[config.mk]
export PLATFORM = ihp-sg13g2
export DESIGN_NAME = rom_lut_reader
export DESIGN_NICKNAME = d
export VERILOG_FILES = /design/src/rtl/rom_lut_reader.sv
export SDC_FILE = /design/constraint.sdc
export NUM_CORES = 1
export LEC_CHECK = 0
export BUFFER_PORTS_ARGS = -buffer_cell sg13g2_buf_2
export CORE_AREA = 18 18 135 138
export DETAILED_ROUTE_END_ITERATION = 12
export DIE_AREA = 0 0 153 156
export PLACE_DENSITY = 0.83
export SLEW_MARGIN = 20
export SYNTH_ARGS = -nofsm -noshare
export SYNTH_HDL_FRONTEND = slang
export SYNTH_SLANG_ARGS = --single-unit
[constraint.sdc]
create_clock -name clk -period 3.07 [get_ports clk]
set_input_delay 0.921 -clock clk [delete_from_list [all_inputs] [get_ports clk]]
set_output_delay 0.921 -clock clk [all_outputs]
set_load 0.01 [all_outputs]
[src/rtl/rom_lut_reader.sv]
// rom_lut_reader
// Request-side front end for one read port of the dual-port lookup ROM.
// Tagged lookups are accepted over a valid/ready handshake. Each accepted
// address goes straight to the ROM. A valid/tag delay line follows the ROM's
// fixed read latency, and returned words land in a small first-word-fall-
// through FIFO, so the non-stallable ROM pipeline feeds a back-pressurable
// output stream.
//
// Ports:
//   clk, rst             single clock, synchronous active-high reset
//   in_valid/in_ready    request handshake
//   in_addr, in_tag      lookup address and opaque tag
//   rom_addr, rom_data   ROM read port (address is a combinational copy)
//   out_valid/out_ready  result handshake
//   out_data, out_tag    head-of-FIFO word and its tag (zero when empty)
//   fifo_count           output FIFO occupancy
//   ovf_err              sticky flag: FIFO written while full without a pop
module rom_lut_reader #(
    parameter int MXADRB      = 12,
    parameter int MXDATB      = 9,
    parameter int TAGB        = 8,
    parameter int ROM_LATENCY = 2,
    parameter int FIFO_DEPTH  = 4,
    localparam int PTRB = $clog2(FIFO_DEPTH),
    localparam int CNTB = PTRB + 1
) (
    input  logic              clk,
    input  logic              rst,
    input  logic              in_valid,
    output logic              in_ready,
    input  logic [MXADRB-1:0] in_addr,
    input  logic [TAGB-1:0]   in_tag,
    output logic [MXADRB-1:0] rom_addr,
    input  logic [MXDATB-1:0] rom_data,
    output logic              out_valid,
    input  logic              out_ready,
    output logic [MXDATB-1:0] out_data,
    output logic [TAGB-1:0]   out_tag,
    output logic [CNTB-1:0]   fifo_count,
    output logic              ovf_err
);

    localparam int SUMB = CNTB + 1;

    logic [ROM_LATENCY-1:0]           v_q, v_d;
    logic [ROM_LATENCY-1:0][TAGB-1:0] tag_q, tag_d;

    logic [MXDATB-1:0] data_mem_q [FIFO_DEPTH];
    logic [MXDATB-1:0] data_mem_d [FIFO_DEPTH];
    logic [TAGB-1:0]   tag_mem_q  [FIFO_DEPTH];
    logic [TAGB-1:0]   tag_mem_d  [FIFO_DEPTH];

    logic [CNTB-1:0] wr_ptr_q, wr_ptr_d;
    logic [CNTB-1:0] rd_ptr_q, rd_ptr_d;
    logic [CNTB-1:0] count_q, count_d;
    logic            ovf_q, ovf_d;

    logic [SUMB-1:0] credit_used;
    logic            acc;
    logic            full;
    logic            empty;
    logic            push;
    logic            pop;
    logic            wr_en;
    logic [PTRB-1:0] rd_idx;
    logic [PTRB-1:0] wr_idx;

    // Credit check, handshakes and FIFO status. Everything here depends only
    // on registered state, so a pop in this cycle cannot raise in_ready. That
    // keeps room for every lookup still travelling through the ROM.
    always_comb begin
        credit_used = SUMB'(count_q);
        for (int i = 0; i < ROM_LATENCY; i++) begin
            credit_used = credit_used + SUMB'(v_q[i]);
        end
        in_ready  = !rst && (credit_used < SUMB'(FIFO_DEPTH));
        acc       = in_valid && in_ready;
        rom_addr  = in_addr;

        full      = (count_q == CNTB'(FIFO_DEPTH));
        empty     = (count_q == '0);
        out_valid = !rst && !empty;
        pop       = out_valid && out_ready;
        push      = v_q[ROM_LATENCY-1];
        // A write into a full FIFO with no pop is dropped and flagged.
        wr_en     = push && (!full || pop);

        rd_idx    = rd_ptr_q[PTRB-1:0];
        wr_idx    = wr_ptr_q[PTRB-1:0];
        out_data  = out_valid ? data_mem_q[rd_idx] : '0;
        out_tag   = out_valid ? tag_mem_q[rd_idx]  : '0;

        fifo_count = count_q;
        ovf_err    = ovf_q;
    end

    // Next state for the delay line, FIFO storage, pointers, count and the
    // sticky overflow flag.
    always_comb begin
        v_d      = v_q;
        tag_d    = tag_q;
        v_d[0]   = acc;
        tag_d[0] = in_tag;
        for (int i = 1; i < ROM_LATENCY; i++) begin
            v_d[i]   = v_q[i-1];
            tag_d[i] = tag_q[i-1];
        end

        data_mem_d = data_mem_q;
        tag_mem_d  = tag_mem_q;
        wr_ptr_d   = wr_ptr_q;
        rd_ptr_d   = rd_ptr_q;
        count_d    = count_q;

        if (wr_en) begin
            data_mem_d[wr_idx] = rom_data;
            tag_mem_d[wr_idx]  = tag_q[ROM_LATENCY-1];
            wr_ptr_d           = wr_ptr_q + 1'b1;
        end
        if (pop) begin
            rd_ptr_d = rd_ptr_q + 1'b1;
        end
        case ({wr_en, pop})
            2'b10:   count_d = count_q + 1'b1;
            2'b01:   count_d = count_q - 1'b1;
            default: count_d = count_q;
        endcase

        ovf_d = ovf_q || (push && full && !pop);
    end

    // State registers. Clearing the delay-line valids on reset means ROM data
    // still in flight is never captured afterwards. The storage array does
    // not need clearing because the head is masked while the FIFO is empty.
    always_ff @(posedge clk) begin
        if (rst) begin
            v_q      <= '0;
            tag_q    <= '0;
            wr_ptr_q <= '0;
            rd_ptr_q <= '0;
            count_q  <= '0;
            ovf_q    <= 1'b0;
        end else begin
            v_q      <= v_d;
            tag_q    <= tag_d;
            wr_ptr_q <= wr_ptr_d;
            rd_ptr_q <= rd_ptr_d;
            count_q  <= count_d;
            ovf_q    <= ovf_d;
        end
        data_mem_q <= data_mem_d;
        tag_mem_q  <= tag_mem_d;
    end

endmodule

; Word-level counts from Yosys, hierarchy flattened
; Cells that the tools add are included.
[word_totals]
mem_bits_rw = 0
elab_cells = 61
romBits = 0
latch_bits = 0
n_memories = 0
in_bits = 33
regBits = 96
[op_classes]
multipliers = 0
n_eq_ne = 3
div_mod_pow = 0
n_bitwise = 2
muxes = 15
shift = 0
addsub = 6
reduce_logical = 16
order_cmp = 4
[op_table]
columns = operator, count
row1 = $bwmux 36, 1
row2 = $mux 9, 4
row3 = $bwmux 32, 1
row4 = $mux 8, 4
row5 = $bmux 9 s2, 1
row6 = $demux 9 s2, 1
row7 = $bmux 8 s2, 1
row8 = $demux 8 s2, 1
row9 = $add 3x1->3 const B, 3
row10 = $logic_and 1x1->1, 8
row11 = $ge 3x3->1 const B, 2
row12 = $not 2->3, 2
row13 = $pmux 3 s2, 1
row14 = $add 3x1->4, 1
row15 = $add 4x1->4, 1
row16 = $logic_not 1->1, 4
row17 = $lt 4x3->1 const B, 1
row18 = $eq 3x3->1 const B, 1
row19 = $logic_not 3->1, 1
row20 = $lt 3x1->1 const B, 1
row21 = $sub 3x1->3 const B, 1
row22 = $eq 2x1->1 const B, 1
row23 = $eq 2x2->1 const B, 1
row24 = $logic_or 1x1->1, 2
row25 = $reduce_bool 2->1, 1

; Longest topological paths before layout
; Gate-level depths: netlist of the first run.
[logic_depth]
word_depth = 8
ltp_mapped = 7

; Worst setup path before layout of the first run
; No wires, ideal clock.
[synth_timing]
kind = input to output
start = input rst
end = output out_data[0]
cell_stages = 4
arrival_time_ns = 1.510
setup_slack_ns = 0.639
path_cell_list = buf_4 -> nor2_1 -> buf_1 -> and2_1
[synth_between]
elab_chain_len = 3
[synth_lines]
columns = item, line
row1 = from (decl), 28  ; input logic rst,
row2 = $logic_not 1->1, 82  ; out_valid = !rst && !empty;
row3 = $logic_and 1x1->1, 82
row4 = named net out_valid, 35  ; output logic out_valid,
row5 = $mux 9, 90  ; out_data = out_valid ? data_mem_q[rd_idx] : '0;
row6 = to (decl), 37  ; output logic [MXDATB-1:0] out_data,
; The timed path passes the listed nets, and every way through them passes these cells.

; Worst setup path in the final report of the first run
[layout_timing]
start = input rst
end = output out_tag[3]
[layout_between]
elab_chain_len = 3
[layout_lines]
columns = item, line
row1 = $logic_not 1->1, 82
row2 = $logic_and 1x1->1, 82
row3 = $mux 8, 91  ; out_tag = out_valid ? tag_mem_q[rd_idx] : '0;
row4 = to (decl), 38  ; output logic [TAGB-1:0] out_tag,
; Every way passes these cells.

==> results of run 1 <==
-- Yosys cell counts, drive strengths merged --
cell,number,share of area [%]
a221oi,1,0.19
nand4,2,0.28
and4,2,0.37
nand2b,3,0.35
xor2,1,0.19
tiehi,1,0.093
o21ai,3,0.35
mux4,17,8.3
nor2,6,0.56
nor3,3,0.35
dfrbpq,94,59
a21oi,9,1.0
inv,6,0.44
nor2b,22,2.6
nand3,3,0.35
buf,31,5.9
and2,18,2.1
nand2,3,0.28
mux2,68,16
xnor2,4,0.74
nand3b,3,0.49
nor4,1,0.14
-- worst paths after layout --
check	depth (start not counted)	from	end	slack (ns)
worst min-delay path	1	tag_d[10]	tag_q[10]	0.26
worst max-delay path	5	rst	out_tag[3]	0.54
worst max register to register	6	fifo_count[0]	data_mem_q[15]	1.40
worst min register to register	1	tag_d[10]	tag_q[10]	0.26
-- state kept, by name, indices dropped and copies added, names as in the netlist --
register    count
data_mem_q     36
wr_ptr_q        2
tag_q           8
ovf_err         1
rd_ptr_q        2
v_q             2
tag_mem_q      32
tag_d           8
fifo_count      3
-- report_power, final --
part           internal (µW)  switching (µW)
sequential              1780            34.6
clock                    395             288
combinational           96.3            53.8
-- worst max-delay path: cells and delay by family --
family,cells,cell delay [ns]
buffers and inverters,3,0.39
and+or+nand+nor,2,0.29
-- final cells by class --
class | instances | area, µm² | area share, %
Clock inverter | 2 | 10.9 | 0.121
Timing Repair Buffer | 64 | 548 | 6.11
Multi-Input combinational cell | 169 | 2690 | 30.0
Sequential cell | 94 | 4600 | 51.4
Clock buffer | 17 | 392 | 4.37
Inverter | 6 | 34.5 | 0.385
Tie cell | 94 | 682 | 7.61
-- layer usage --
metal   part of all wire (%)  vias to the layer above  GRT usage (%)  routed length [µm]
Metal1                     -                     1338              -                   -
Metal2                    59                     1062           18.5                6510
Metal3                    40                       18           9.86                4480
Metal4                  0.74                        0              0                  82
Metal5                     0                        -              0                   0
-- stage by stage --
step | hold slack, ns | total power (µW)
final | 0.256 | 2650
after global routing | 0.268 | 2740
after global placement | 0.247 | 1970
after detailed placement | 0.249 | 1980
after CTS | 0.260 | 2670
after floorplan | 0.246 | 1950
-- cell families after synthesis --
family / after synthesis / synth area share [%]
and+or+nand+nor: 66 / 7.86
DFF: 94 / 59.1
other: 1 / 0.0931
buffers and inverters: 37 / 6.35
xor gates and xnor gates: 5 / 0.931
muxes: 85 / 24.1
AOI/OAI and AO/OA: 13 / 1.58
==> flow_metrics.tcl, run 1 <==
set metrics [dict create \
    detailedRoute.firstIterationViolations 176 \
    grt_max_degree 17 \
    worstPathRequired_ns 2.15 \
    synth-seq-area-share_pct 59.1 \
    critical_path_peak_fanout 7 \
    initial_util_pct 57.1 \
    detailed_place_hpwl_um 8390 \
    timing.setup.critical_path_class "primary input to output pin" \
    postSynthCellCount 301 \
    worstMarginPinSlew_ns 0.584 \
    min_period_over_period_pct 82.3 \
    final-instance-count-excl-fill 446 \
    drv_fanout 1 \
    place_ws_ns 0.523 \
    nNetsFinal 479 \
    cts_repair_resizes 0 \
    unrepaired_setup_endpoints_after_global_routing "no" \
    netlist-cell-type-count 28 \
    synthesis.yosys.warnings 1 \
    crit_path_top_delay_cell "buf_1" \
    boundary_pins 68 \
    die_w_um 153 \
    path_common_cell "buf_2" \
    gp_routability_congestion 0.500 \
    ant_nets 0 \
    report.final.hold_viol_count 0 \
    post_dp_cell_area_mm2 0.00856 \
    syn-cell-area_mm2 0.00780 \
    maxSlewViolCount 0 \
    outcome "complete, but fails checks" \
    row_count 31 \
    areaGrowthSynthToFinish_pct 14.9 \
    layout.cells.most_common_list "dfrbpq_1 (94), tiehi (94), mux2_1 (68)" \
    pwr_per_cell_area_mw_per_mm2 296 \
    grt_use_total_pct 6.79 \
    routed-via-count 2418 \
    clock_skew_ns 0.00560 \
    setup_viol 0 \
    final.setup.tns_ns 0 \
    cp_data_arrival_time_ns 1.61 \
    via_per_inst 5.42 \
    antenna-diode-count 0 \
    drc 0 \
    irDropWorstVdd_uv 2520 \
    cts_buffers 17 \
    violated_checks "max-fanout violations" \
    worstHoldPathType "register to register" \
    drive_gt1_share_pct 14.6 \
    cap_violations 0 \
    timing.critical_path.to_type "output pin" \
    die_height_um 156 \
    final_instance_area_mm2 0.00896 \
    post_cts.repair.setup_buffers 0 \
    finalWorstPathRequiredPeriod_ns 2.53 \
    well_tap_count 0 \
    fin_ws_ns 0.544 \
    slew_headroom_pct 76.7 \
    clk_transition_reported_paths_ns 0.04 \
    mean_cell_area_of_the_mapped_netlist_um2 25.9 \
    overflow 0 \
    p_leak_uw 0.348 \
    wl_per_cell_um 24.8 \
    final_core_utilization_pct 65.6 \
    fillCellCount 627 \
    clk-insertion-delay-late_ns 0.34 \
    core_region_area_mm2 0.0137 \
    path_cells "buf_2, nor2_1, buf_1, and2_1, buf_2" \
    cts-htree-levels 4 \
    buffer_ports.inserted 43 \
    highest_achievable_clock_rate_ghz 0.396 \
    cts.sink_count 94 \
    clock_path_buffers 2 \
    critical_path.max_stage_delay_ns 0.22 \
    start_kind "primary input" \
    postSynthRegisterBits 94 \
    holdBufCountCts 0 \
    cts-root-buf "buf_4" \
    grt_pass1_wl_um 18000 \
    die_area_mm2 0.0239 \
    tritoncts_clock_tree "done" \
    wl_um 11100 \
    antenna_found_initial 0 \
    detailed_router_iteration_count_before_antenna_repair 4 \
    via_count_of_the_first_global_routing_pass 2709 \
    dp.cells 427 \
]
(Power assumes the default switching activity.)
==> run 2, diff against run 1 <==
- CORE_AREA: 18 18 135 138 -> 18 18 143 146
- DIE_AREA: 0 0 153 156 -> 0 0 161 164
- PLACE_DENSITY: 0.83 -> 0.77
- clock period: 3.07 -> 2.3 ns (I/O delays scaled with it)
==> flow_metrics.tcl, run 2 (same netlist as run 1, synthesis figures left out) <==
set metrics [dict create \
    overflow 0 \
    tritoncts_clock_tree "done" \
    violated_checks "max-fanout violations" \
    final_instance_area_mm2 0.00901 \
    timing.critical_path.to_type "output pin" \
    path_cells "buf_4, mux4_1, and2_1, buf_2" \
    clock_skew_ns 0.00264 \
    cts-htree-levels 4 \
    highest_achievable_clock_rate_ghz 0.472 \
    worstPathRequired_ns 1.61 \
    grt_use_total_pct 5.96 \
    min_period_over_period_pct 92.1 \
    drc 0 \
    grt_max_degree 17 \
    worstSetupStartpoint "rd_ptr_q[0]" \
    min-delay-start "tag_d[9]" \
    metal3RoutedLength_um 4670 \
    slew_headroom_pct 75.9 \
    wl_per_cell_um 23.9 \
    holdBufCountCts 0 \
    timing.setup.critical_path_class "register to output pin" \
    nNetsFinal 481 \
    wl_um 10700 \
    initial_util_pct 50.3 \
    antenna_found_initial 0 \
    clk-insertion-delay-late_ns 0.33 \
    metal2Wirelength_um 5930 \
    crit_path_top_delay_cell "dfrbpq_1" \
    detailed_router_iteration_count_before_antenna_repair 4 \
    finalWorstPathRequiredPeriod_ns 2.12 \
    p_leak_uw 0.457 \
    final.setup.tns_ns 0 \
    route.metal4.wl_um 101 \
    start_kind "register" \
    detailedRoute.firstIterationViolations 101 \
    antenna-diode-count 0 \
    cts.sink_count 94 \
    critical_path_peak_fanout 8 \
    clk_transition_reported_paths_ns 0.03 \
    largest_register_ffs 36 \
    die_area_mm2 0.0264 \
    boundary_pins 68 \
    drv_fanout 1 \
    detailed_place_hpwl_um 7910 \
    well_tap_count 0 \
    row_count 33 \
    largest_registers "data_mem_q x36, tag_mem_q x32" \
    buffer_ports.inserted 43 \
    ant_nets 0 \
    drive_gt1_share_pct 15.0 \
    critical_path.max_stage_delay_ns 0.43 \
    report.final.hold_viol_count 0 \
    irDropWorstVdd_uv 4100 \
    via_count_of_the_first_global_routing_pass 2695 \
    die_height_um 164 \
    setup_viol 0 \
    critical_path.reg2reg.startpoint "fifo_count[2]" \
    gp_routability_congestion 0.490 \
    cts_buffers 17 \
    cp_data_arrival_time_ns 1.43 \
    post_cts.repair.setup_buffers 0 \
    pwr_per_cell_area_mw_per_mm2 392 \
    clock_path_buffers 2 \
    post_dp_cell_area_mm2 0.00860 \
    regMostFlops "data_mem_q" \
    cap_violations 0 \
    via_per_inst 5.36 \
    cts-root-buf "buf_4" \
    layout.cells.most_common_list "dfrbpq_1 (94), tiehi (94), mux2_1 (68)" \
    outcome "complete, but fails checks" \
    routed-via-count 2403 \
    core_region_area_mm2 0.0155 \
    unrepaired_setup_endpoints_after_global_routing "no" \
    die_w_um 161 \
    maxSlewViolCount 0 \
    worstMarginPinSlew_ns 0.603 \
    areaGrowthSynthToFinish_pct 15.5 \
    worstHoldPathType "register to register" \
    cts_repair_resizes 0 \
    grt_pass1_wl_um 17600 \
]
[run 2: changes by cell type in the layout (fill, tap and decap cells not counted), sizes merged]
cell	delta
buf	+2
[run 2: area by class of cell]
| type | instances | area [µm²] |
|---|---|---|
| clock inverters | 2 | 10.9 |
| clock buffers | 17 | 392 |
| inverters | 6 | 34.5 |
| fillers | 790 | 6500 |
| multi-input cells | 169 | 2690 |
| tie cells | 94 | 682 |
| flip-flops and latches | 94 | 4600 |
| repair buffers | 66 | 591 |
[run 2: through the flow]
stage	util (%)	hold WS, ns	cells	power (µW)	worst slack [ns]
finish	58.1	0.258	448	3530	0.183
global route	58.1	0.273	448	3650	0.0829
CTS	58.1	0.261	448	3550	0.159
detailed placement	55.5	0.250	429	2650	0.313
global placement	55.5	0.248	429	2640	0.321
floorplan	-	0.246	394	2600	0.331
[run 2: path summary, 6_finish.rpt]
path | endpoint | slack, ns | cells past startpoint
setup / recovery | out_data[3] | 0.18 | 4
hold / removal | tag_q[9] | 0.26 | 1
setup reg to reg | data_mem_q[16] | 0.80 | 5
hold reg to reg | tag_q[9] | 0.26 | 1
[run 2: critical path, delay by kind of cell (launching register included)]
kind,cells,cell delay (ns)
mux,1,0.25
buf+inv,2,0.34
simple gates,1,0.08
flops,1,0.43
[run 2: power by group]
part,total [µW],switching [µW],internal [µW]
clock network,908,381,526
registers,2420,45.8,2380
logic,200,70.1,129
[run 2: layer usage]
layer	part of all wire [%]	track usage [%]
Metal2	55	15.3
Metal3	44	9.26
Metal4	0.94	0.106
Metal5	0	0
==> run 3, diff against run 2 <==
- RECOVER_POWER: default -> 100
- SKIP_CTS_REPAIR_TIMING: default -> 1
==> flow_metrics.tcl, run 3 (same netlist as run 1, synthesis figures left out) <==
set metrics [dict create \
    layout.cells.most_common_list "dfrbpq_1 (94), tiehi (94), mux2_1 (68)" \
    total_switching_power_uw 498 \
    unrepaired_setup_endpoints_after_global_routing "no" \
    regMostFlops "data_mem_q" \
    initial_util_pct 50.3 \
    finalWorstPathRequiredPeriod_ns 2.12 \
    metal3RoutedLength_um 4620 \
    clk_transition_reported_paths_ns 0.03 \
    power.internal_uw 3030 \
    largest_register_ffs 36 \
    ant_nets 0 \
    die_height_um 164 \
    timing.critical_path.to_type "output pin" \
    setup_viol 0 \
    grt_max_degree 17 \
    critical_path_peak_fanout 8 \
    tritoncts_clock_tree "done" \
    detailed_place_hpwl_um 7910 \
    buffer_ports.inserted 43 \
    wl_um 10700 \
    cp_data_arrival_time_ns 1.43 \
    cap_violations 0 \
    clk-insertion-delay-late_ns 0.33 \
    areaGrowthSynthToFinish_pct 14.8 \
    violated_checks "max-fanout violations" \
    wl_per_cell_um 23.8 \
    p_sw_share_pct 14.1 \
    clock_skew_ns 0.00406 \
    p_leak_uw 0.457 \
    irDropWorstVdd_uv 4110 \
    cts_buffers 17 \
    via_count_of_the_first_global_routing_pass 2695 \
    drc 0 \
    antenna_found_initial 0 \
    antenna-diode-count 0 \
    min_period_over_period_pct 92.3 \
    clock_path_buffers 2 \
    core_region_area_mm2 0.0155 \
    worstMarginPinSlew_ns 0.612 \
    fin_total_pwr_uw 3530 \
    final.setup.tns_ns 0 \
    nNetsFinal 481 \
    slew_headroom_pct 75.6 \
    cts-root-buf "buf_4" \
    gp_routability_congestion 0.490 \
    boundary_pins 68 \
    report.final.hold_viol_count 0 \
    die_w_um 161 \
    well_tap_count 0 \
    cts-htree-levels 4 \
    largest_registers "data_mem_q x36, tag_mem_q x32" \
    power.share.combinational_pct 5.6 \
    timing.setup.critical_path_class "register to output pin" \
    row_count 33 \
    metal2Wirelength_um 5960 \
    route.metal4.wl_um 73 \
    grt_pass1_wl_um 17600 \
    grt_use_total_pct 5.96 \
    start_kind "register" \
    power.clock.fraction_pct 25.8 \
    power_frac_seq_pct 68.6 \
    drive_gt1_share_pct 8.93 \
    routed-via-count 2374 \
    pwr_per_cell_area_mw_per_mm2 395 \
    worstHoldPathType "register to register" \
    maxSlewViolCount 0 \
    overflow 0 \
    die_area_mm2 0.0264 \
    detailed_router_iteration_count_before_antenna_repair 4 \
    via_per_inst 5.30 \
    outcome "complete, but fails checks" \
    highest_achievable_clock_rate_ghz 0.471 \
    cts.sink_count 94 \
    worstPathRequired_ns 1.61 \
    detailedRoute.firstIterationViolations 97 \
    drv_fanout 1 \
]
-- run 3: cell count changes in the layout (fill, tap and decap cells not counted) --
cell and delta:
buf_2 -26, buf_4 -1, buf_1 +27
-- run 3: final timing paths --
check | start | endpoint | slack [ns] | cells after the start
setup / recovery | rd_ptr_q[0] | out_data[3] | 0.18 | 4
hold / removal | tag_d[9] | tag_q[9] | 0.26 | 1
setup reg to reg | fifo_count[2] | tag_mem_q[15] | 0.72 | 5
hold reg to reg | tag_d[9] | tag_q[9] | 0.26 | 1
-- run 3: layout make-up --
| class | instances | area (µm²) |
|---|---|---|
| fillers | 798 | 6560 |
| flip-flops and latches | 94 | 4600 |
| multi-input cells | 169 | 2690 |
| tie cells | 94 | 682 |
| repair buffers | 66 | 537 |
| clock buffers | 17 | 392 |
| inverters | 6 | 34.5 |
| clock inverters | 2 | 10.9 |
-- run 3: stage by stage --
step	util (%)	hold slack (ns)	worst slack, ns	cell area (µm²)	instances
final	57.7	0.258	0.176	8950	448
after global routing	57.7	0.273	0.0837	8950	448
after CTS	58.1	0.261	0.159	9010	448
after detailed placement	55.5	0.250	0.313	8600	429
after global placement	55.5	0.248	0.321	8600	429
after floorplan	-	0.246	0.331	8470	394
-- run 3: per-layer routing --
layer	track usage [%]	up-vias	part of all wire [%]
Metal3	9.26	21	43
Metal2	15.3	1015	56
Metal5	0	-	0
Metal4	0.106	0	0.69
Metal1	-	1338	-
-- run 3: worst max-delay path, cell delays in order, from the launching register on --
cell and delay (ns):
dfrbpq_1 0.43, buf_4 0.26, mux4_1 0.25, and2_1 0.08, buf_1 0.08
-- run 3: power groups by stage --
| stage | clock (µW) | combinational [µW] | sequential, µW |
|---|---|---|---|
| finish | 910 | 198 | 2420 |
| global route | 1000 | 220 | 2430 |
| detailed placement | 0 | 197 | 2450 |
| global placement | 0 | 192 | 2440 |
| floorplan | 0 | 173 | 2430 |
| CTS | 930 | 199 | 2430 |
